### src/rtl/add_wb_buffer.sv
// add_wb_buffer: small show-ahead FIFO that holds adder results until the
// register file accepts them. Each entry is {carry, sum[15:0], tag}.
// Also counts accepted results whose carry-out was set (saturating at 255).
// Optional build macro ADD_WB_SAT_EN: clamp wb_data to 16'hFFFF when the head
// entry carries; otherwise wb_data is the wrapped 16-bit sum.
module add_wb_buffer #(
  parameter int unsigned DEPTH = 4,
  parameter int unsigned TAG_W = 4
) (
  input  logic                     clk,
  input  logic                     rst,
  input  logic                     in_valid,
  input  logic [16:0]              in_sum,
  input  logic [TAG_W-1:0]         in_tag,
  output logic                     in_ready,
  output logic                     wb_valid,
  input  logic                     wb_ready,
  output logic [15:0]              wb_data,
  output logic [TAG_W-1:0]         wb_tag,
  output logic                     wb_carry,
  output logic [$clog2(DEPTH):0]   count,
  output logic [7:0]               carry_cnt
);

  localparam int unsigned PtrW = $clog2(DEPTH);
  localparam int unsigned CntW = PtrW + 1;
  localparam int unsigned EntW = 17 + TAG_W;
  localparam logic [CntW-1:0] FullCnt = CntW'(DEPTH);

  logic [EntW-1:0] mem_q [DEPTH];
  logic [PtrW-1:0] wr_ptr_q, wr_ptr_d;
  logic [PtrW-1:0] rd_ptr_q, rd_ptr_d;
  logic [CntW-1:0] count_q, count_d;
  logic [7:0]      carry_cnt_q, carry_cnt_d;
  logic            push, pop;
  logic [EntW-1:0] head;
  logic [15:0]     head_sum;

  // Handshakes derive only from registered count: a full buffer never takes a
  // push, even in a cycle that also pops.
  assign in_ready = (count_q < FullCnt);
  assign wb_valid = (count_q != '0);
  assign push     = in_valid & in_ready;
  assign pop      = wb_valid & wb_ready;

  // Next-state for pointers, occupancy and the carry counter
  always_comb begin
    wr_ptr_d    = wr_ptr_q;
    rd_ptr_d    = rd_ptr_q;
    count_d     = count_q;
    carry_cnt_d = carry_cnt_q;
    // Pointers wrap naturally because DEPTH is a power of two
    if (push) wr_ptr_d = wr_ptr_q + PtrW'(1);
    if (pop)  rd_ptr_d = rd_ptr_q + PtrW'(1);
    unique case ({push, pop})
      2'b10:   count_d = count_q + CntW'(1);
      2'b01:   count_d = count_q - CntW'(1);
      default: count_d = count_q;
    endcase
    if (push && in_sum[16] && (carry_cnt_q != 8'hFF)) begin
      carry_cnt_d = carry_cnt_q + 8'd1;
    end
  end

  // Control state register; reset wins over any push or pop
  always_ff @(posedge clk) begin
    if (rst) begin
      wr_ptr_q    <= '0;
      rd_ptr_q    <= '0;
      count_q     <= '0;
      carry_cnt_q <= '0;
    end else begin
      wr_ptr_q    <= wr_ptr_d;
      rd_ptr_q    <= rd_ptr_d;
      count_q     <= count_d;
      carry_cnt_q <= carry_cnt_d;
    end
  end

  // Entry storage; contents are not cleared by reset
  always_ff @(posedge clk) begin
    if (push && !rst) begin
      mem_q[wr_ptr_q] <= {in_sum, in_tag};
    end
  end

  // Show-ahead read of the head entry
  always_comb begin
    head     = mem_q[rd_ptr_q];
    head_sum = head[TAG_W +: 16];
    wb_tag   = head[TAG_W-1:0];
    wb_carry = head[EntW-1];
`ifdef ADD_WB_SAT_EN
    wb_data  = wb_carry ? 16'hFFFF : head_sum;
`else
    wb_data  = head_sum;
`endif
  end

  assign count     = count_q;
  assign carry_cnt = carry_cnt_q;

endmodule
### config.mk
export PLATFORM = ihp-sg13g2
export DESIGN_NAME = add_wb_buffer
export DESIGN_NICKNAME = d
export VERILOG_FILES = /design/src/rtl/add_wb_buffer.sv
export SDC_FILE = /design/constraint.sdc
export NUM_CORES = 1
export LEC_CHECK = 0
export ABC_AREA = 1
export BUFFER_PORTS_ARGS = -buffer_cell sg13g2_buf_4
export CORE_UTILIZATION = 35
export DETAILED_ROUTE_END_ITERATION = 12
export PLACE_DENSITY = 0.54
export SETUP_SLACK_MARGIN = 0.4
export SLEW_MARGIN = 20
export SYNTH_ARGS = -nofsm -noshare
export SYNTH_HDL_FRONTEND = slang
export SYNTH_SLANG_ARGS = --single-unit
### constraint.sdc
create_clock -name clk -period 2.2 [get_ports clk]
set_input_delay 0.11 -clock clk [delete_from_list [all_inputs] [get_ports clk]]
set_output_delay 0.11 -clock clk [all_outputs]
set_load 0.03 [all_outputs]
## Word level (Yosys, flattened, before mapping)

Memories as Yosys holds them, arrays and structs flattened. A register that Yosys moved wholly into a read port is not among the register bits.
Index checks and enable logic that the tools add are counted.

- Bits in registers: 15
- Memory bits (writable): 84
- Bits of input ports: 25
- Output and inout port bits: 34
- Logic and storage cells: 27
- Memories: 1

Memory list:

| memory | depth | bits a word | read ports | clocked after memory_dff | wr ports | RTL line | source |
|---|---|---|---|---|---|---|---|
| mem_q | 4 | 21 | 1 | 1 | 1 | 30 | `logic [EntW-1:0] mem_q [DEPTH];` |

- Add/sub/neg operators: 5
- Order comparisons: 1
- Eq/ne operators: 3
- Muxes and demuxes: 5
- Bitwise operators: 2
- Reduce and logical (&&, ||, !) cells: 6

Operator list:

| cell | number |
|---|---|
| 8-bit by 1-bit adder with 8-bit output (second input constant) | 1 |
| 8-bit != test (second input constant) | 1 |
| 3-bit one-hot mux with 2 select lines | 1 |
| 2-bit by 1-bit adder with 2-bit output (second input constant) | 2 |
| 2-bit 2-to-1 mux | 2 |
| 3-bit by 1-bit adder with 3-bit output (second input constant) | 1 |
| 1-bit logical AND | 3 |
| 3-bit less-than comparator (second input constant) | 1 |
| 3-bit nonzero test | 1 |
| 3-bit by 1-bit subtractor with 3-bit output (second input constant) | 1 |
| 1-bit AND | 2 |
| 2-bit by 1-bit == test with 1-bit output (second input constant) | 1 |
| 2-bit == test (second input constant) | 1 |
| 1-bit 2-to-1 mux | 2 |
| 2-bit nonzero test | 1 |
| 1-bit logical NOT | 1 |

## Longest topological paths before layout

Gate-level depths: netlist of the first run.

- Depth after elaboration: 5
- Mapped depth: 8
- Mapped depth without buffers: 8

## Worst setup path after synthesis of the first run

OpenSTA, ideal clock, no wires.

- Path kind: register to register
- Start: register count_q[2] (netlist: count[2])
- End: memory mem_q[1][10] in the netlist's numbering
- Library setup time: 0.123 ns
- Data arrival time: 1.082 ns
- Data required time: 2.077 ns
- Slack: 0.995 ns
- Stages on the path, launching flop included: 9
- Buffers on the path: 2
- Clock period less this slack: 1.205 ns
- Cell sequence: dfrbpq_1 inv_1 nand2_1 nor2_1 nand3_1 buf_2 buf_2 nand2_1 o21ai_1

- Word-level cells in the longest chain between the ends: 5

RTL lines:

| element | RTL line | source |
|---|---|---|
| start: declaration | 33 | `logic [CntW-1:0] count_q, count_d;` |
| start signal: assignment | 75 | `count_q <= count_d;` |
| 3-bit less-than comparator | 41 | `assign in_ready = (count_q < FullCnt);` |
| named net in_ready | 15 | `output logic in_ready,` |
| 1-bit AND | 43 | `assign push = in_valid & in_ready;` |
| 1-bit logical AND | 82 | `if (push && !rst) begin` |
| 1-bit 2-to-1 mux | 82 |  |
| 1-bit 2-to-1 mux (implied by the code) | 83 | `mem_q[wr_ptr_q] <= {in_sum, in_tag};` |
| end: declaration | 30 |  |

The timed path passes the listed nets, and every way through them passes these cells.

==> summary.md, run 1 <==
| Metric | Value |
|---|---|
| Buffers on Ports | 58 |
| Die area | 36,000 um^2 |
| GRT Residual Overflow | 0 |
| Clock Sinks | roughly 100 |
| Clk_skew | about 2.1 ps |
| Max FO, Critical Path | 8 |
| Critical-path top delay cell | dfrbpq_1 |
| Vias in the first global route | 3,991 |
| FF-to-FF setup slack | between 600 and 700 ps |
| Initial core utilization | 0.359 |
| Design area | 10,800 um^2 |
| Failing checks | fanout limit |
| Fin util | 0.463 |
| Antenna violations before repair | 0 |
| Sw Ratio | 0.220 |
| Sequential cell area fraction in the yosys report | 0.590 |
| Initial DRC count | 160 |
| GPL Wtd Cong | between 0.4 and 0.5 |
| Psw | between 1 and 1.5 mW |
| Tapcells | 0 |
| CTS Buf Count | 17 |
| CTS tree | built |
| Most common cell after layout, fill and taps aside | nand2_1 |
| Detail Route Antenna Nets | 0 |
| Pins Over Slew Limit | 0 |
| Worst setup EP type | output port |
| Crit start category | flip-flop |
| # DRC | 0 |
| Final std cells w/o fill | a little over 700 |
| Final hold vios | 0 |
| Sequential power share | 0.549 |
| Share of post-route cells with drive strength above 1 | 0.111 |
| Outcome | finished, violations left |
| Num rows | 40 |
| Setup TNS | 0 ps |
| Comb pwr share | 0.171 |
| Post-route clock period utilization | 0.711 |
| WP data required | about 2100 ps |
| Vias per Instance | between 5 and 6 |
| Filler cells | 1,461 |
| Root buffer cell | buf_8 |
| Final HPWL DP | 12,000 um |
| Commonest non-fill, non-tap cells in the layout | 139 x nand2_1, 101 x dfrbpq_1, 101 x tiehi |
| Post-synth cell types | 20 |
| Worst-margin pin slew | ~380 ps |
| ANT cells | 0 |
| Reg clk slew, reported paths | ~30 ps |
| Worst hold slack | a little under 50 ps |
| Die W | 190 um |
| CP cell instances | inv_1, buf_1, buf_1, nand2_1, a22oi_1, buf_4 |
| Clock group share of total power | 0.280 |
| Worst Hold Class | primary input to flip-flop |
| Fmax | 0.639 GHz |
| Die Ht | ~190 um |
| Worst path max stage delay | roughly 240 ps |
| Vias | approximately 3,800 |
| Max Root-Sink Buffers | 2 |
| RSZ-0062 raised after global routing | false |
| First-pass GRT wire length | approximately 25,000 um |
| # setup viols final | 0 |
| CTS H-tree lvls | 4 |
| Post-CTS Hold Buffers | 1 |
| FF+latch count, synth | about 100 |
| Slew headroom | 0.848 |
| Pint | 4.58 mW |
| Cells after synthesis | roughly 520 |
| Arrival @ worst endpoint | 1460 ps |
| Pleak | 830 nW |
| Largest net degree at the start of global routing | 17 |
| CP dominant cell by count | buf_1 |
| Synth Cell Area | ~8400 um^2 |
| Area growth, synth to finish | 28.9% |
| WS Path Type | flip-flop to output port |
| Initial DRT Pass Iterations | 4 |
| Synth warnings | 1 |
| Core ar. | 23,400 um^2 |
| Final nets | around 730 |
| Maximum VDD drop | between 10 and 15 mV |
| Fin crit period | ~1600 ps |
| Dpl cells | roughly 700 |
| Worst skew pair latency | roughly 300 ps |
| GRT Util Overall | 0.0601 |
| Final WL | around 15,000 um |
| P per Cell Area | 543 nW/um^2 |
| Total setup buffers inserted after CTS | 0 |
| Routed wire length per instance | roughly 21 um |
| I/O pin cnt | 59 |
| Max-cap violations | 0 |
| Cts repair resizes | 0 |
| Max-fanout violation count | 1 |
| DP Area | about 10000 um^2 |
| Average footprint of a synthesized cell | 16.3 um^2 |
[synthesized netlist by cell type]
| master | n | share of area |
|---|---|---|
| nand4_1 | 2 | 0.0026 |
| a22oi_1 | 21 | 0.027 |
| buf_1 | 14 | 0.012 |
| nor2_1 | 7 | 0.0061 |
| nand3_1 | 19 | 0.021 |
| nor2b_1 | 1 | 0.0011 |
| tiehi | 1 | 0.00086 |
| buf_4 | 3 | 0.0052 |
| nor2_2 | 1 | 0.0013 |
| xnor2_1 | 4 | 0.0069 |
| nor3_2 | 1 | 0.0019 |
| inv_1 | 36 | 0.023 |
| a21o_1 | 1 | 0.0015 |
| o21ai_1 | 89 | 0.096 |
| nor3_1 | 3 | 0.0032 |
| buf_2 | 17 | 0.018 |
| a21oi_1 | 54 | 0.058 |
| nand2_1 | 139 | 0.12 |
| dfrbpq_1 | 101 | 0.59 |
| xor2_1 | 2 | 0.0035 |
[per-stage QoR]
step	total power [mW]	setup WS, ps
floorplan	3.83	995
global route	6.15	465
finish	5.87	635
global placement	4.24	701
CTS	5.94	604
detailed placement	4.26	661
[registers in the layout (all words and copies together), names as in the netlist, named ones only]
signal,count
mem_q,84
count,3
carry_cnt,8
wr_ptr_q,2
rd_ptr_q,2
[worst max-delay path: cells and delay by family (launching register included)]
kind	cells	cell delay (ps)
AND/OR/NAND/NOR	1	80
buffers and inverters	4	700
AO/OA/AOI/OAI	1	130
flip-flops	1	240
[area by class of cell]
type                            count  area, um^2  area share
Sequential cell                   101        4950       0.457
Clock buffer                       17         749      0.0693
Clock inverter                     11        59.9     0.00554
Timing Repair Buffer              103        1190       0.110
Tie cell                          101         733      0.0678
Multi-Input combinational cell    344        2940       0.272
Inverter                           36         196      0.0181
[routing by layer]
layer	routed length, um	GRT usage
Metal2	8020	0.142
Metal3	7050	0.102
Metal4	28	0
Metal5	0	0
[power groups by stage]
stage / clock [mW] / sequential (mW) / combinational [mW]
3_3_place_gp: 0 / 3.24 / 1.00
5_1_grt: 1.76 / 3.26 / 1.13
6_report: 1.65 / 3.22 / 1.00
4_1_cts: 1.69 / 3.23 / 1.02
3_5_place_dp: 0 / 3.25 / 1.01
2_1_floorplan: 0 / 3.20 / 0.631
[path summary, 6_finish.rpt]
path	end	cells after the start	from
max	wb_data[8]	6	flip-flop
min	mem_q[3][4]	3	in_sum[0]
max reg2reg	mem_q[1][13]	7	count[2]
min reg2reg	mem_q[3][5]	2	mem_q[3][5]
[cells by family (layout without fill, tap and decap cells)]
logic type	count (synthesis)	count (layout)	share of synthesized area
buffers and inverters	70	167	0.0590
DFF	101	101	0.590
and+or+nand+nor	173	173	0.157
other	1	101	0.000865
xor gates and xnor gates	6	6	0.0104
AOI/OAI and AO/OA	165	165	0.183
Note: power is estimated with default switching activity, not from simulation.
==> inputs of run 2 (changes only) <==
==> constraint.sdc (replaced) <==
create_clock -name clk -period 1.6 [get_ports clk]
set_input_delay 0.08 -clock clk [delete_from_list [all_inputs] [get_ports clk]]
set_output_delay 0.08 -clock clk [all_outputs]
set_load 0.03 [all_outputs]
==> summary.md, run 2 (synthesis gave the netlist of run 1 again) <==
| Metric | Value |
|---|---|
| GRT Residual Overflow | 0 (unchanged) |
| Filler cells | 1,410 (was 1,461) |
| CP cell instances | buf_8, inv_8, buf_16, buf_8, nand2_2, a22oi_1, buf_4 (was inv_1, buf_1, buf_1, nand2_1, a22oi_1, buf_4) |
| Reg clk slew, reported paths | 30 ps (about the same) |
| Die Ht | 190 um (unchanged) |
| Outcome | finished, violations left (unchanged) |
| Pins Over Slew Limit | 0 (unchanged) |
| Area growth, synth to finish | 37.1% (was 28.9%) |
| Metal3 routed WL | 6980 um (was 7050 um) |
| Tapcells | 0 (unchanged) |
| Vias in the first global route | 4,062 (was 3,991) |
| Multi-input logic area | 3040 um^2 (was 2940 um^2) |
| Worst-margin pin slew | 193 ps (was 381 ps) |
| I/O pin cnt | 59 (unchanged) |
| CP dominant cell by count | buf_8 (was buf_1) |
| Max Root-Sink Buffers | 2 (unchanged) |
| GRT Util Overall | 0.0609 (was 0.0601) |
| Fin crit period | between 1000 and 1500 ps |
| Buffers on Ports | 58 (unchanged) |
| Final nets | 753 (was 729) |
| Num rows | 40 (unchanged) |
| Largest net degree at the start of global routing | 17 (unchanged) |
| Vias | 3,896 (was 3,787) |
| Pleak | 806 nW (was 830 nW) |
| Final HPWL DP | 11,900 um (was 12,000 um) |
| Max reg flops | 84 (unchanged) |
| Metal2 Wirelength | 8910 um (was 8020 um) |
| Worst skew pair latency | 300 ps (about the same) |
| Dpl cells | 691 (was 684) |
| Critical path's top delay family | buffers and inverters (unchanged) |
| Slew headroom | 0.923 (was 0.848) |
| Fin util | 0.492 (was 0.463) |
| DR top layer | Metal4 (unchanged) |
| WP data required | 1520 ps (was 2090 ps) |
| CTS tree | built (unchanged) |
| Total power | 8.39 mW (was 5.87 mW) |
| DP Area | 10,100 um^2 (was 9990 um^2) |
| WS Path Type | flip-flop to output port (unchanged) |
| Buf+Inv Stages, Crit Path | 5 (was 4) |
| Share of post-route cells with drive strength above 1 | 0.191 (was 0.111) |
| Core ar. | 23,400 um^2 (unchanged) |
| Commonest non-fill, non-tap cells in the layout | 122 x nand2_1, 101 x tiehi, 99 x dfrbpq_1 (was 139 x nand2_1, 101 x dfrbpq_1, 101 x tiehi) |
| Max FO, Critical Path | 8 (unchanged) |
| Final WL | 16,100 um (was 15,100 um) |
| Worst Hold Class | primary input to flip-flop (unchanged) |
| First-pass GRT wire length | 25,300 um (was 24,700 um) |
| Max-cap violations | 0 (unchanged) |
| Final hold vios | 0 (unchanged) |
| P per Cell Area | 729 nW/um^2 (was 543 nW/um^2) |
| Worst path max stage delay | 200 ps (was 240 ps) |
| FF/Latch Area | 4950 um^2 (about the same) |
| Final std cells w/o fill | 737 (was 713) |
| Worst setup EP type | output port (unchanged) |
| Initial DRT Pass Iterations | 4 (unchanged) |
| Fmax | around 0.86 GHz |
| ANT cells | 0 (unchanged) |
| RSZ-0062 raised after global routing | true (was false) |
| Most common cell after layout, fill and taps aside | nand2_1 (unchanged) |
| Clk_skew | 4.96 ps (was 2.11 ps) |
| Maximum VDD drop | 12.2 mV (was 11.7 mV) |
| Critical-path top delay cell | dfrbpq_2 (was dfrbpq_1) |
| # DRC | 0 (unchanged) |
| Vias per Instance | 5.29 (was 5.31) |
| Arrival @ worst endpoint | 1090 ps (was 1460 ps) |
| Design area | 11,500 um^2 (was 10,800 um^2) |
| Initial core utilization | 0.359 (unchanged) |
| Failing checks | fanout limit (unchanged) |
| Max-fanout violation count | 1 (unchanged) |
| Largest Register | mem_q (unchanged) |
| Metal4 WL | 186 um (was 28 um) |
| Root buffer cell | buf_8 (unchanged) |
| Setup TNS | 0 ps (unchanged) |
| Clock Sinks | 101 (unchanged) |
| Routed wire length per instance | 21.8 um (was 21.2 um) |
| GPL Wtd Cong | 0.476 (was 0.469) |
| Post-route clock period utilization | 0.729 |
| Crit start category | flip-flop (unchanged) |
| Antenna violations before repair | 0 (unchanged) |
| CTS H-tree lvls | 4 (unchanged) |
| Initial DRC count | 140 (was 160) |
| Detail Route Antenna Nets | 0 (unchanged) |
| CTS Buf Count | 17 (unchanged) |
| Die area | 36,000 um^2 (unchanged) |
| Die W | 190 um (unchanged) |
| # setup viols final | 0 (unchanged) |
run 2: cell types whose count changed in the layout (fill, tap and decap cells not counted), moves of 8 or more:
| cell | previous run | this run |
|---|---|---|
| buf_2 | 1 | 11 |
| buf_4 | 59 | 67 |
| buf_1 | 42 | 32 |
| nand2_2 | 0 | 17 |
| buf_8 | 1 | 13 |
| nand2_1 | 139 | 122 |
run 2: worst paths after layout:
kind,from,end,slack (ps),cells past startpoint
setup / recovery,flip-flop,wb_data[2],430,7
hold / removal,in_sum[14],mem_q[2][18],20,3
setup reg to reg,count[2],mem_q[0][17],480,9
hold reg to reg,mem_q[1][7],mem_q[1][7],290,2
run 2: worst reg2reg max path: cells and delay by family (launching register included):
| family | cells | stage delay (ps) |
|---|---|---|
| compound gates | 1 | 90 |
| flops | 1 | 180 |
| simple gates | 3 | 270 |
| buf+inv | 5 | 440 |
run 2: area by class of cell:
class,count,share of cell area
Clock buffer,17,0.0651
Clock inverter,11,0.00521
Inverter,36,0.0185
Multi-Input combinational cell,344,0.264
Sequential cell,101,0.430
Tie cell,101,0.0637
Timing Repair Buffer,127,0.153
run 2: through the flow:
stage                     hold WS (ps)  setup WS [ps]
final                             19.0            434
after global routing              6.63            354
after CTS                         1.20            334
after detailed placement           258            315
after global placement             253            382
after floorplan                    139            429
run 2: per-layer routing:
metal,global-route usage,up-vias
Metal1,-,2145
Metal2,0.151,1710
Metal3,0.0979,41
Metal4,0,0
Metal5,0,-
run 2: power breakdown:
part,total [mW],switching [mW],internal (mW)
Sequential,4.44,0.226,4.21
Combinational,1.67,0.889,0.785
Clock,2.28,0.759,1.52
run 2: timing repair:
item                                   4_1_cts  5_1_grt
pin swaps                                    5       17
resized for setup                           34       56
setup buffers                                8        8
endpoints found under the hold margin        7        0
hold buffers                                 2        0
setup endpoints to repair                   59       64
==> inputs of run 3 (changes only) <==
==> constraint.sdc (replaced) <==
create_clock -name clk -period 1.1 [get_ports clk]
set_input_delay 0.055 -clock clk [delete_from_list [all_inputs] [get_ports clk]]
set_output_delay 0.055 -clock clk [all_outputs]
set_load 0.03 [all_outputs]
==> summary.md, run 3 (synthesis gave the netlist of run 1 again) <==
| Metric | Value |
|---|---|
| Outcome | finished, violations left (unchanged) |
| Failing checks | fanout limit, setup timing (was fanout limit) |
| WS Path Type | flip-flop to output port (unchanged) |
| Vias per Instance | 5.13 (was 5.29) |
| Worst skew pair latency | 300 ps (about the same) |
| Slew headroom | 0.930 (was 0.923) |
| Sw Ratio | 0.226 (was 0.223) |
| FF-to-FF setup slack | 70 ps (was 480 ps) |
| ANT cells | 0 (unchanged) |
| Setup TNS | -575 ps (was 0 ps) |
| Sequential power share | 0.509 (was 0.529) |
| Dpl cells | 695 (was 691) |
| Most common cell after layout, fill and taps aside | nand2_1 (unchanged) |
| Clock Sinks | 101 (unchanged) |
| Die W | 190 um (unchanged) |
| Arrival @ worst endpoint | 1130 ps (was 1090 ps) |
| Largest net degree at the start of global routing | 17 (unchanged) |
| RSZ-0062 raised after global routing | true (unchanged) |
| # setup viols final | 19 (was 0) |
| Pins Over Slew Limit | 0 (unchanged) |
| Final hold vios | 0 (unchanged) |
| Share of post-route cells with drive strength above 1 | 0.313 (was 0.191) |
| Max FO, Critical Path | 6 (was 8) |
| Post-route clock period utilization | 1.07 |
| Worst hold slack | 19.5 ps (was 19.0 ps) |
| Max Root-Sink Buffers | 2 (unchanged) |
| Max-fanout violation count | 1 (unchanged) |
| CTS tree | built (unchanged) |
| Psw | 2.89 mW (was 1.87 mW) |
| Maximum VDD drop | 65.9 mV (was 12.2 mV) |
| Filler cells | 1,222 (was 1,410) |
| Antenna violations before repair | 0 (unchanged) |
| Comb pwr share | 0.228 (was 0.199) |
| First-pass GRT wire length | 27,200 um (was 25,300 um) |
| Die area | 36,000 um^2 (unchanged) |
| GRT Util Overall | 0.0659 (was 0.0609) |
| Initial DRT Pass Iterations | 4 (unchanged) |
| Die Ht | 190 um (unchanged) |
| Routed wire length per instance | 21.7 um (was 21.8 um) |
| P per Cell Area | 922 nW/um^2 (was 729 nW/um^2) |
| Final WL | 17,200 um (was 16,100 um) |
| Commonest non-fill, non-tap cells in the layout | 103 x nand2_1, 101 x tiehi, 89 x o21ai_1 (was 122 x nand2_1, 101 x tiehi, 99 x dfrbpq_1) |
| Fin util | 0.593 (was 0.492) |
| Worst Hold Path EP | mem_q[2][3] (was mem_q[2][18]) |
| R2r startpoint | count[2] (unchanged) |
| Detail Route Antenna Nets | 0 (unchanged) |
| Reg clk slew, reported paths | 30 ps (about the same) |
| Vias | 4,071 (was 3,896) |
| Worst-margin pin slew | 177 ps (was 193 ps) |
| Max reg flops | 84 (unchanged) |
| CTS Buf Count | 17 (unchanged) |
| CP cell instances | buf_8, buf_8, a21oi_2, a22oi_1, buf_4 (was buf_8, inv_8, buf_16, buf_8, nand2_2, a22oi_1, buf_4) |
| WP data required | 1040 ps (was 1520 ps) |
| Critical path's top delay family | buffers and inverters (unchanged) |
| Critical-path top delay cell | dfrbpq_2 (unchanged) |
| # DRC | 0 (unchanged) |
| GPL Wtd Cong | 0.472 (was 0.476) |
| Area growth, synth to finish | 65.1% (was 37.1%) |
| Final std cells w/o fill | 793 (was 737) |
| Final HPWL DP | 12,100 um (was 11,900 um) |
| Root buffer cell | buf_8 (unchanged) |
| Worst setup EP type | output port (unchanged) |
| Initial DRC count | 168 (was 140) |
| I/O pin cnt | 59 (unchanged) |
| Fin crit period | roughly 1200 ps |
| Initial core utilization | 0.359 (unchanged) |
| Max-cap violations | 0 (unchanged) |
| GRT Residual Overflow | 0 (unchanged) |
| Num rows | 40 (unchanged) |
| Min setup slack post-route | -80.7 ps (was 434 ps) |
| Final nets | 806 (was 753) |
| Fmax | around 0.85 GHz |
| Worst Hold Class | primary input to flip-flop (unchanged) |
| Worst path max stage delay | 280 ps (was 200 ps) |
| FF-to-FF path depth | 8 (was 9) |
| Pleak | 728 nW (was 806 nW) |
| Pint | 9.89 mW (was 6.52 mW) |
| Worst Hold Launch | in_tag[3] (was in_sum[14]) |
| Clock group share of total power | 0.263 (was 0.271) |
| Largest Register | mem_q (unchanged) |
| Vias in the first global route | 4,212 (was 4,062) |
| Hold path depth | 3 (unchanged) |
| Worst r2r dst | mem_q[1][5] (was mem_q[0][17]) |
| Buffers on Ports | 58 (unchanged) |
| Buf+Inv Stages, Crit Path | 3 (was 5) |
| CP dominant cell by count | buf_8 (unchanged) |
| CTS H-tree lvls | 4 (unchanged) |
| Clk_skew | 6.60 ps (was 4.96 ps) |
| Crit start category | flip-flop (unchanged) |
| Tapcells | 0 (unchanged) |
| Core ar. | 23,400 um^2 (unchanged) |
==> run 3: cell count changes in the layout (fill, tap and decap cells not counted), moves of 11 or more <==
cell	previous run	this run
buf_16	19	51
buf_1	32	20
nand2_2	17	36
a21oi_1	48	32
buf_8	13	39
dlygate4sd3_1	2	21
nand2_1	122	103
a21oi_2	6	22
dfrbpq_1	99	88
buf_4	67	50
dfrbpq_2	2	13
==> run 3: power by group through the flow <==
stage	sequential, mW	combinational, mW	clock (mW)
floorplan	6.42	1.47	0
global placement	6.50	2.08	0
detailed placement	6.52	2.10	0
CTS	6.49	2.72	3.43
global route	6.58	3.15	3.57
finish	6.51	2.91	3.36
==> run 3: layout make-up <==
| class | instances | area, um^2 | share of cell area |
|---|---|---|---|
| Tie cell | 101 | 733 | 0.0529 |
| Clock inverter | 11 | 59.9 | 0.00432 |
| Sequential cell | 101 | 4970 | 0.359 |
| Timing Repair Buffer | 180 | 3850 | 0.278 |
| Clock buffer | 20 | 771 | 0.0556 |
| Inverter | 36 | 243 | 0.0175 |
| Multi-Input combinational cell | 344 | 3230 | 0.233 |
==> run 3: how the worst max path moves through the flow <==
stage	from	end	slack (ps)	cells after the start
2_1_floorplan	carry_cnt[1]	carry_cnt[1]	20	6
3_3_place_gp	count[2]	mem_q[3][19]	30	7
3_5_place_dp	count[2]	mem_q[3][19]	6	7
4_1_cts	flip-flop	wb_data[1]	-90	5
5_1_grt	flip-flop	wb_data[10]	-160	5
6_report	flip-flop	wb_tag[1]	-80	5
==> run 3: per-stage QoR <==
step | setup slack [ps] | cell area [um^2] | total power, mW
2_1_floorplan | 15.4 | 9530 | 7.89
3_3_place_gp | 33.3 | 10200 | 8.58
3_5_place_dp | 5.67 | 10200 | 8.61
4_1_cts | -92.3 | 13200 | 12.6
5_1_grt | -159 | 13900 | 13.3
6_report | -80.7 | 13900 | 12.8
==> run 3: routing by layer <==
layer   up-vias  track usage  wire (um)
Metal4        0            0        151
Metal5        -            0          0
Metal2     1783        0.168      10000
Metal3       33        0.102       7040
Metal1     2255            -          -
==> run 3: what timing repair did <==
| action | CTS | global route |
|---|---|---|
| hold endpoints to repair | 69 | 0 |
| hold buffers | 21 | 0 |
| setup endpoints to repair | 131 | 134 |
| pin swaps | 35 | 44 |
| setup buffers | 32 | 14 |
| gates resized for setup | 190 | 64 |
==> run 3: worst reg2reg max path: cells and delay by family (launching register included) <==
kind / cells / stage delay (ps)
flip-flops: 1 / 190
AND/OR/NAND/NOR: 3 / 280
buffers and inverters: 4 / 340
AO/OA/AOI/OAI: 1 / 90
